--- src/rtl/sommatore.sv ---
// sommatore: 16-bit unsigned adder with carry-in/carry-out and a registered result.
// The core is a two-level carry-lookahead adder: four 4-bit lookahead groups
// report group propagate/generate, and a second-level unit derives the group
// carries directly from those and r_in, so no carry ripples across groups.
module sommatore (
    input  logic        clk,
    input  logic        rst,
    input  logic [15:0] a,
    input  logic [15:0] b,
    input  logic        r_in,
    output logic [15:0] s,
    output logic        r_out
);

    // Group propagate/generate of a 4-bit slice, returned as {G, P}.
    // Independent of the incoming carry, so it feeds the second level directly.
    function automatic logic [1:0] grp_pg(input logic [3:0] x, input logic [3:0] y);
        logic [3:0] p;
        logic [3:0] g;
        logic       gp;
        logic       gg;
        p  = x ^ y;
        g  = x & y;
        gp = p[3] & p[2] & p[1] & p[0];
        gg = g[3]
           | (p[3] & g[2])
           | (p[3] & p[2] & g[1])
           | (p[3] & p[2] & p[1] & g[0]);
        return {gg, gp};
    endfunction

    // Per-bit sums of a 4-bit slice given the slice carry-in; the internal
    // carries are fully expanded lookahead terms rather than a ripple.
    function automatic logic [3:0] grp_sum(input logic [3:0] x, input logic [3:0] y,
                                           input logic cin);
        logic [3:0] p;
        logic [3:0] g;
        logic [3:0] c;
        p    = x ^ y;
        g    = x & y;
        c[0] = cin;
        c[1] = g[0] | (p[0] & cin);
        c[2] = g[1] | (p[1] & g[0]) | (p[1] & p[0] & cin);
        c[3] = g[2] | (p[2] & g[1]) | (p[2] & p[1] & g[0]) | (p[2] & p[1] & p[0] & cin);
        return p ^ c;
    endfunction

    logic [3:0]  grp_p_s;
    logic [3:0]  grp_g_s;
    logic        c4_s;
    logic        c8_s;
    logic        c12_s;
    logic        c16_s;
    logic [15:0] sum_s;

    // First level: group propagate/generate for each 4-bit slice.
    always_comb begin
        grp_p_s = 4'b0000;
        grp_g_s = 4'b0000;
        for (int k = 0; k < 4; k++) begin
            logic [1:0] pg;
            pg = grp_pg(a[4*k +: 4], b[4*k +: 4]);
            grp_g_s[k] = pg[1];
            grp_p_s[k] = pg[0];
        end
    end

    // Second level: group carries straight from (P, G, r_in), two gate levels deep.
    always_comb begin
        c4_s  = grp_g_s[0] | (grp_p_s[0] & r_in);
        c8_s  = grp_g_s[1]
              | (grp_p_s[1] & grp_g_s[0])
              | (grp_p_s[1] & grp_p_s[0] & r_in);
        c12_s = grp_g_s[2]
              | (grp_p_s[2] & grp_g_s[1])
              | (grp_p_s[2] & grp_p_s[1] & grp_g_s[0])
              | (grp_p_s[2] & grp_p_s[1] & grp_p_s[0] & r_in);
        c16_s = grp_g_s[3]
              | (grp_p_s[3] & grp_g_s[2])
              | (grp_p_s[3] & grp_p_s[2] & grp_g_s[1])
              | (grp_p_s[3] & grp_p_s[2] & grp_p_s[1] & grp_g_s[0])
              | (grp_p_s[3] & grp_p_s[2] & grp_p_s[1] & grp_p_s[0] & r_in);
    end

    // Per-slice sums using the lookahead group carries.
    always_comb begin
        sum_s[3:0]   = grp_sum(a[3:0],   b[3:0],   r_in);
        sum_s[7:4]   = grp_sum(a[7:4],   b[7:4],   c4_s);
        sum_s[11:8]  = grp_sum(a[11:8],  b[11:8],  c8_s);
        sum_s[15:12] = grp_sum(a[15:12], b[15:12], c12_s);
    end

    // Result register: loads every edge, cleared immediately by reset.
    always_ff @(posedge clk or posedge rst) begin
        if (rst) begin
            s     <= 16'h0000;
            r_out <= 1'b0;
        end else begin
            s     <= sum_s;
            r_out <= c16_s;
        end
    end

endmodule

--- config.mk ---
export PLATFORM = asap7
export DESIGN_NAME = sommatore
export DESIGN_NICKNAME = d
export VERILOG_FILES = /design/src/rtl/sommatore.sv
export SDC_FILE = /design/constraint.sdc
export NUM_CORES = 1
export LEC_CHECK = 0
export ABC_AREA = 1
export BUFFER_PORTS_ARGS = -buffer_cell BUFx3_ASAP7_75t_R
export CELL_PAD_IN_SITES_DETAIL_PLACEMENT = 0
export CELL_PAD_IN_SITES_GLOBAL_PLACEMENT = 1
export CORE_ASPECT_RATIO = 0.75
export CORE_MARGIN = 3
export CORE_UTILIZATION = 30
export CORNER = BC
export DETAILED_ROUTE_END_ITERATION = 12
export PLACE_DENSITY_LB_ADDON = 0.1
export SYNTH_ARGS = -nofsm -noshare
export SYNTH_HDL_FRONTEND = slang
export SYNTH_SLANG_ARGS = --single-unit
--- constraint.sdc ---
# times in ps, capacitances in fF
create_clock -name clk -period 180 [get_ports clk]
set_input_delay 9 -clock clk [delete_from_list [all_inputs] [get_ports clk]]
set_output_delay 9 -clock clk [all_outputs]
set_load 3 [all_outputs]
==> results of run 1 <==
## cells in the mapped netlist
cell	instances
NOR2x1_ASAP7_75t_R	9
AND2x4_ASAP7_75t_R	1
AND2x2_ASAP7_75t_R	10
OA22x2_ASAP7_75t_R	1
AOI211x1_ASAP7_75t_R	1
NAND3x1_ASAP7_75t_R	4
AOI21x1_ASAP7_75t_R	11
XNOR2x1_ASAP7_75t_R	2
NAND3x2_ASAP7_75t_R	1
XOR2x2_ASAP7_75t_R	15
OAI21x1_ASAP7_75t_R	11
INVx2_ASAP7_75t_R	1
NOR2x2_ASAP7_75t_R	7
NAND2x1_ASAP7_75t_R	7
AND3x1_ASAP7_75t_R	2
TIEHIx1_ASAP7_75t_R	1
NOR3x1_ASAP7_75t_R	2
XNOR2x2_ASAP7_75t_R	1
FAx1_ASAP7_75t_R	7
NAND2x2_ASAP7_75t_R	6
DFFASRHQNx1_ASAP7_75t_R	17
INVx1_ASAP7_75t_R	44
OR2x2_ASAP7_75t_R	1
INVx3_ASAP7_75t_R	2
AO21x1_ASAP7_75t_R	1
## worst max path at each step
stage,start,endpoint,slack (ps),cells after the start
6_report,r_in,r_out,11,15
5_1_grt,r_in,r_out,7,15
4_1_cts,r_in,r_out,11,15
3_5_place_dp,b[0],s[7],-11,11
3_3_place_gp,b[0],s[7],-10,11
2_1_floorplan,b[0],s[7],0.4,10
## power breakdown
part           internal (W)  total (W)  switching [W]
combinational      0.000146   0.000293       0.000146
sequential         0.000161   0.000169     0.00000833
clock             0.0000600   0.000107      0.0000469
total              0.000367   0.000569       0.000202
## timing repair
item / in CTS / in global routing
hold buffers: 17 / 0
resized for setup: 0 / 0
endpoints found under the setup margin: 0 / 0
hold endpoints to repair: 24 / 0
## logic make-up after synthesis
group                      Yosys count  share of synthesized area, %
DFF                                 17                          29.6
AOI/OAI and AO/OA                   25                          13.7
buffers and inverters               47                          9.78
other                                1                         0.201
xor gates and xnor gates            18                          13.4
and+or+nand+nor                     50                          26.8
adders and majority gates            7                          6.56
## stage by stage
step / setup slack [ps] / area, um2 / hold slack (ps)
2_1_floorplan: 0.440 / 22.5 / 12.4
3_3_place_gp: -10.5 / 29.4 / 25.4
3_5_place_dp: -11.4 / 29.4 / 25.6
6_report: 11.1 / 31.1 / 1.49
5_1_grt: 6.71 / 31.1 / 0.296
4_1_cts: 11.1 / 31.1 / 0.794
## state kept, by name, indices dropped and copies added (netlist names)
signal,count
r_out,1
s,16
## layer usage
| metal | GRT usage (%) | share of wire, % | vias to the layer above | wire length (um) |
|---|---|---|---|---|
| M7 | 0 | 0 | - | 0 |
| M6 | 0 | 0 | 0 | 0 |
| M5 | 2.04 | 11 | 0 | 52 |
| M4 | 2.44 | 17 | 35 | 78 |
| M3 | 4.04 | 33 | 72 | 156 |
| M2 | 5.93 | 38 | 745 | 180 |
| M1 | - | - | 643 | - |
## final cells by class
| type | count | area, um2 |
|---|---|---|
| clock buffers | 4 | 0.452 |
| fillers | 411 | 37.5 |
| inverters | 47 | 2.14 |
| multi-input cells | 100 | 13.2 |
| flip-flops and latches | 17 | 6.44 |
| well taps | 52 | 1.52 |
| tie cells | 17 | 0.744 |
| repair buffers | 78 | 6.63 |
==> results.txt, run 1 <==
- Sink of the worst hold path: s[0]
* Clock tree sinks: 17
- Crit path max-delay cell type: BUFx3_ASAP7_75t_R
* Share of final-layout standard cells stronger than drive strength 1: 49.0%
- The worst setup path is launched from an input port.
- Setup total negative slack on the finished layout was measured at 0 ps.
- Total Die Area: ~210 um2
- Proportion of synthesized chip area in sequential cells: roughly 30%
- The worst hold path was traced through 4 stages.
* Highest Clock Rate: 5920 MHz
- Cells traversed along the worst timing path: BUFx2, BUFx3, FAx1, INVx2, NOR2x1, OAI21x1, AOI21x1, BUFx3, NOR2x2, BUFx3, NAND2x2, AOI21x1, NOR2x1, AOI21x1, BUFx2
* Endpoint required time on the critical path: 201 ps
- Starting utilization of the core area: a little under a third
* Unrepaired setup endpoints after global routing: no
* Pwr Total: 0.000569 W
- In this design, the stage delay of the slowest critical-path cell is about 18 ps.
* Final Hold Vio Count: 0
- Power spread over the standard cell area amounts to 18,300 nW/um2.
- Average size of a mapped cell: approximately 0.13 um2
- In this run the tool buffered the top-level ports with 51 buffer cells.
- Largest vdd supply drop: approximately 6.3 mV
* Max cap viols: 0
* Time the final worst path needs with I/O delays and setup: 169 ps
- DFFASRHQNx1_ASAP7_75t_R takes more of the synthesized area than any other cell.
* Vias in the first global route: about 1,500
- In this run the count of I/O pins placed on the die edge is 52.
- Class of the worst hold path: in -> reg
* Total clock buffers created by CTS: 3
* Overall routed net length: 468 um
- Placeable core region: 68.6 um2
- Worst setup EP type: register
- Measured on the finished design, the core utilization comes to between 40% and 50%.
- In the layout the commonest cells are BUFx3_ASAP7_75t_R (60), INVx1_ASAP7_75t_R (43), BUFx2_ASAP7_75t_R (20).
* Pin count of the biggest net entering global routing: 18
* Worst slew margin relative to its limit: 66.5%
- After the last flow step, the layout net total stands at around 310.
- Dividing the detail-routed wire length by the instance count gives roughly 1.5 um.
* # setup viols final: 0
* Number of nets still failing antenna checks after routing: 0
- Using the TritonRoute via totals, the vias-per-cell ratio works out to 4.75.
* Library cell used as clock root buffer: BUFx2_ASAP7_75t_R
* Cell count after synthesis: between 150 and 200
- By startpoint and endpoint, the worst setup path is classified as in -> reg.
- Leaving out fill and tap cells, the most frequent cell in the layout is BUFx3_ASAP7_75t_R.
* Area grow syn2layout: 42.8%
- The first global-routing pass estimated 746 um of wire.
- At the worst endpoint, the arrival time is 190 ps.
* Distinct cells, synth: 25
- Count of pins over their slew limit: 0
- For this run, the number of standard cells in the final layout without fillers is 315.
* Synthesized cell area: 21.8 um2
- Clock slew at reported path FFs: about 23 ps
- The HPWL after detailed placement is 434 um.
* Buffer count from post-CTS setup fixing: 0
- Summed over all cells, the static leakage comes to approximately 18 nW.
- Cell types with the largest area share after synthesis: DFFASRHQNx1_ASAP7_75t_R (30%), XOR2x2_ASAP7_75t_R (11%), INVx1_ASAP7_75t_R (8.8%)
- Worst slew pin tran: 107 ps
* Area fraction of the dominant cell type after synthesis: 29.6%
* CP max FO: 3
* Initial DRT Pass Iterations: 2
- The startpoint identified for the worst hold timing path is a[0].
- Kind of cell adding the most delay to the critical path: buffers and inverters
* Iteration-0 DRC Markers: 17
- Die width: roughly 16 um
* Total global-route track usage: under 10%
- After detailed routing, the number of remaining DRC violations is 0.
- Total vias in the final route: roughly 1,500
- The repair_antennas step left the layout with diodes totalling 0.
* Global-route congestion overflow total: 0
* Placed cell count: 294
- DIE HEIGHT: 13.4 um
- Maximum number of buffers from clock root to sink: 2
- At the end of routability-driven placement, the weighted congestion stood at 0.504.
- The synthesized design contains 17 register bits.
* Run status: completed
- The floorplan has 26 rows.
* # H-tree levels: 1
- For this run, the number of Yosys warnings is 1.
- Together, buffers and inverters on the worst path number 6.
* Final critical-path share of the clock period: between 90% and 100%
* CTS tree: done
Note: power is estimated with default switching activity, not from simulation.
==> run 2: changes to the inputs <==
Settings changed: ABC_CLOCK_PERIOD_IN_PS from default to 180, CELL_PAD_IN_SITES_DETAIL_PLACEMENT 0 to 1, CELL_PAD_IN_SITES_GLOBAL_PLACEMENT 1 to 2.
==> results.txt, run 2 (synthesized netlist as in run 1, its figures left out) <==
- Iteration-0 DRC Markers: 28
* Area occupied by multi-input gates: around 13 um2
- The hold violation total from the final report was 0.
- The flow ran to the end, and the final reports show no timing, DRC or antenna violations.
- Summing over every cut layer, the via total after detailed routing is 1,529.
- LEAKAGE: roughly 18 nW
- Compared with the post-synthesis result, the final layout area differs by 41.4%.
- Endpoint required time on the critical path: around 200 ps
- Setup slack closes at a little under 9 ps.
* Capture point of the worst path: r_out
- For this run the aggregate overflow at the end of global routing stands at 0.
- The largest individual stage delay along the critical path comes from the cell BUFx3_ASAP7_75t_R.
* Largest registers in the final layout: s x16, r_out x1
- CP max FO: 3
- Vias in the first global route: 1,639
- Data arrival time of the worst path: 192 ps
- The HPWL after detailed placement is 478 um.
- Most frequent cells in the layout: BUFx3_ASAP7_75t_R (60), INVx1_ASAP7_75t_R (43), BUFx2_ASAP7_75t_R (21)
- In the routed design, unresolved DRC markers number 0.
* Maximum number of buffers from clock root to sink: 2
* Library cell used as clock root buffer: BUFx2_ASAP7_75t_R
- The sequential cells in the finished layout cover a total of ~6.4 um2.
- CTS tree: done
* Pwr Total: 0.000534 W
- 0 antenna diodes ended up in the layout.
- Pin count of the biggest net entering global routing: 18
- I/O pin total: 52
- Beginning of the critical path: r_in
- The signal on the critical path passes through BUFx2, BUFx3, FAx1, INVx2, NOR2x1, OAI21x1, AOI21x1, BUFx3, NOR2x2, BUFx3, NAND2x2, AOI21x1, NOR2x1, AOI21x1, BUFx2.
* GR Util M4: 1.94%
- Using the TritonRoute via totals, the vias-per-cell ratio works out to 4.87.
- Critical Path Max Stage Delay: 19 ps
- Measured along the y axis, the die boundary spans 13.4 um.
- # H-tree levels: 1
* Share of final-layout standard cells stronger than drive strength 1: 48.9%
* Starting utilization of the core area: 31.7%
* Placeable core region: 68.6 um2
- Highest Clock Rate: 5840 MHz
- Critical path startpoint category: input port
* Die width: 15.8 um
* Row count: 26
- Most heavily used metal layer in global routing: M3
* Overall routed net length: 495 um
- Most common library cell in the layout ignoring fill and taps: BUFx3_ASAP7_75t_R
- The first global-routing pass estimated 793 um of wire.
- Clock slew at reported path FFs: between 20 and 25 ps
- Worst slew margin relative to its limit: 68.3%
* M3 Use GR: under 10%
* Clock tree sinks: 17
- Final critical-path share of the clock period: 95.1%
* Total clock buffers created by CTS: 3
* Pre-CTS setup slack: -11.6 ps
- The tool flagged a number of max-cap violations equal to 0.
* CP Class: in -> reg
- In the global route stage, overall resource usage came out at 2.97%.
- Largest vdd supply drop: between 4 and 5 mV
- IO buf count: 51
- Total Nets Final: 305
- In this run the power density over the cells is between 15,000 and 20,000 nW/um2.
- Time the final worst path needs with I/O delays and setup: roughly 170 ps
- Dividing the detail-routed wire length by the instance count gives 1.58 um.
- Hold slack final: between 3 and 4 ps
* Post-CTS sizing: 0
* Fill cell total of the finished layout: between 400 and 500
- The floorplan step defined a die boundary enclosing 212 um2.
- For this run, global-route usage on M2 was measured as 5.17%.
- Number of nets still failing antenna checks after routing: 0
- At the end of routability-driven placement, the weighted congestion stood at approximately 0.5.
- Worst setup EP type: register
- Register ranked first by flip-flop count: s
* Class of the worst hold path: in -> reg
- # setup viols final: 0
- Worst slew pin tran: around 100 ps
- The first detailed-routing pass ran for 4 iterations.
- Count of pins over their slew limit: 0
* Max FFs per register: 16
- Unrepaired setup endpoints after global routing: no
run 2: changes by cell type in the layout (fill, tap and decap cells not counted), sizes merged:
cell / delta
BUF: -1
run 2: layer usage:
| metal | wire [um] | vias up | share of wire, % |
|---|---|---|---|
| M7 | 0 | - | 0 |
| M6 | 0 | 0 | 0 |
| M5 | 53 | 2 | 11 |
| M4 | 67 | 36 | 14 |
| M3 | 213 | 70 | 43 |
| M2 | 160 | 781 | 32 |
| M1 | - | 640 | - |
run 2: critical path, delay by kind of cell:
kind / cells / cell delay (ps)
adder cells (fa/ha/maj): 1 / 14
AND/OR/NAND/NOR: 4 / 37
buffers and inverters: 6 / 82
AO/OA/AOI/OAI: 4 / 47
run 2: per-stage QoR:
step	setup TNS, ps	utilization, %	instance area, um2	std cells
final	0	44.9	30.8	314
after global routing	0	44.9	30.8	314
after CTS	0	44.9	30.8	314
after detailed placement	-32.2	42.6	29.2	293
after global placement	-24.5	42.6	29.2	293
after floorplan	0	-	22.5	181
run 2: power by group:
part	internal, W	switching [W]	leakage (nW)
clock network	0.0000297	0.0000435	0.174
logic	0.000144	0.000147	15.5
registers	0.000161	0.00000795	2.02
run 2: cell type report:
class                   count  area share (%)
multi-input cells         100            42.7
flip-flops and latches     17            20.9
repair buffers             77            21.1
tie cells                  17            2.42
well taps                  52            4.93
inverters                  47            6.96
clock buffers               4           0.947
run 2: what timing repair did:
item                                   in CTS  in global routing
hold buffers                               17                  0
endpoints found under the hold margin      24                  0
setup buffers                               0                  0
run 2: worst min-delay path by stage:
stage / from / to / slack [ps] / depth (start not counted)
4_1_cts: a[0] / s[0] / 2 / 4
3_3_place_gp: b[15] / r_out / 25 / 3
6_report: a[0] / s[0] / 4 / 4
3_5_place_dp: b[15] / r_out / 26 / 3
5_1_grt: a[0] / s[0] / 4 / 4
2_1_floorplan: b[15] / r_out / 12 / 2
==> run 3: changes to the inputs <==
Settings changed: ABC_CLOCK_PERIOD_IN_PS 180 to 200, CORE_UTILIZATION 30 to 35.
Clock period 180 ps to 200 ps, I/O delays scaled along.
==> results.txt, run 3 (synthesized netlist as in run 1, its figures left out) <==
- The flow ran to the end, and the final reports show no timing, DRC or antenna violations.
* Power density normalized to cell area: 16,800 nW/um2
- Area occupied by multi-input gates: 13.2 um2
- Worst slew pin tran: 105 ps
* Final sum of negative setup slack: 0 ps
- Data arrival time of the worst path: 191 ps
- Placeable core region: ~59 um2
- STA classifies the critical path endpoint as a register.
* Vias in the first global route: around 1,700
* IO buf count: slightly above 50
- In this run the vertical extent of the chip is 12.8 um.
- Total vias in the final route: 1,497
* M2 routed wirelength after detailed routing: 171 um
* Total length of routed M4 wires: 53 um
* Clock slew at reported path FFs: 23 ps
- Hold is met by 2.43 ps.
- Clock tree sinks: 17
* Max cap viols: 0
- Compared with the post-synthesis result, the final layout area differs by 38.7%.
- Number of diodes: 0
* Iteration-0 DRC Markers: 12
- Time the final worst path needs with I/O delays and setup: around 170 ps
- The first global-routing pass estimated 793 um of wire.
- The max-slew violation count came to 0.
* Most common library cell in the layout ignoring fill and taps: BUFx3_ASAP7_75t_R
- CTS tree: done
- CP max FO: 3
* DRC violation count after routing: 0
- Library cell used as clock root buffer: BUFx2_ASAP7_75t_R
* Global-route congestion overflow total: 0
- Maximum number of buffers from clock root to sink: 2
* Critical path startpoint category: input port
- The worst-case IR drop observed on VDD is ~3.2 mV.
- Setup violations remaining at the end of the flow were counted as 0.
- Of the available clock period, the critical path in the final layout requires between 80 and 90%.
- HP Start: a[15]
* Post-CTS sizing: 0
* Number of nets still failing antenna checks after routing: 0
- Share of final-layout standard cells stronger than drive strength 1: a little under half
- Final Hold Vio Count: 0
- Total Die Area: 194 um2
- Capture point of the worst path: s[7]
- The min-delay analysis places its worst path in the category in -> reg.
- Detail-routed net length per standard cell: 1.64 um
- By startpoint and endpoint, the worst setup path is classified as in -> reg.
- Sequential cell area: 6.44 um2
* Highest Clock Rate: 5860 MHz
* Row count: 24
- Overall routed net length: 496 um
- I/O pin total: 52
- LEAKAGE: 17.3 nW
- Pin count of the biggest net entering global routing: 18
- Unrepaired setup endpoints after global routing: no
- Max FFs per register: 16
- Once the floorplan was initialized, standard cells occupied 37.0% of the core.
- Initial DRT Pass Iterations: 4
- Total Nets Final: 298
- Endpoint required time on the critical path: around 220 ps
- CTS built an H-tree with a depth of 1.
- Total global-route track usage: 3.23%
* Worst slew margin relative to its limit: 67.1%
* Total clock buffers created by CTS: 3
* Via density per instance: 4.94
* Die width: 15.1 um
- Beginning of the critical path: r_in
- Hpwl dp: 471 um
* M3 wirelength from detailed routing: 221 um
- Register ranked first by flip-flop count: s
- In the layout the commonest cells are BUFx3_ASAP7_75t_R (53), INVx1_ASAP7_75t_R (44), BUFx2_ASAP7_75t_R (20).
- Counting the fill cells in the layout gives 434.
- In the final layout, the registers with the most flip-flops are s x16, r_out x1.
- The worst hold path was traced through 4 stages.
* Gp weighted congestion: approximately 0.55
[run 3: worst min path at each step]
stage	endpoint	slack [ps]
after global routing	r_out	2
final	r_out	2
after CTS	r_out	2
after detailed placement	r_out	28
after global placement	r_out	27
after floorplan	r_out	13
[run 3: metrics by stage]
step	worst slack, ps	total power (W)	area [um2]	instances	utilization, %
finish	29.2	0.000507	30.2	303	51.4
CTS	29.0	0.000514	30.2	303	51.4
detailed placement	3.40	0.000404	28.5	282	48.5
global route	25.2	0.000530	30.2	303	51.4
floorplan	15.9	0.000316	22.5	181	-
global placement	5.04	0.000401	28.5	282	48.5
[run 3: area by class of cell]
class	count	area share [%]
clock buffers	4	1.50
inverters	47	7.05
multi-input cells	100	43.6
flip-flops and latches	17	21.3
well taps	48	4.64
tie cells	17	2.46
repair buffers	70	19.5
[run 3: where the power goes]
part	switching [W]	internal (W)
Clock	0.0000418	0.0000540
Combinational	0.000132	0.000127
Sequential	0.00000719	0.000145
Total	0.000181	0.000326
[run 3: critical path: stages]
cell and delay (ps):
BUFx2_ASAP7_75t_R 10, BUFx3_ASAP7_75t_R 12, FAx1_ASAP7_75t_R 14, INVx2_ASAP7_75t_R 14, NOR2x1_ASAP7_75t_R 11, OAI21x1_ASAP7_75t_R 11
AOI21x1_ASAP7_75t_R 13, INVx1_ASAP7_75t_R 12, AND3x1_ASAP7_75t_R 19, AOI211x1_ASAP7_75t_R 11, FAx1_ASAP7_75t_R 23, XOR2x2_ASAP7_75t_R 30
[run 3: per-layer routing]
layer  vias to the layer above  share of wire, %  track usage (%)
M7                           -                 0                0
M6                           0                 0                0
M5                           0                10             2.11
M4                          27                11             1.66
M3                          67                45             6.33
M2                         776                34             5.70
M1                         627                 -                -
[run 3: timing repair]
| item | CTS | global route |
|---|---|---|
| endpoints found under the hold margin | 25 | 0 |
| setup buffers | 0 | 0 |
| hold buffers | 17 | 0 |
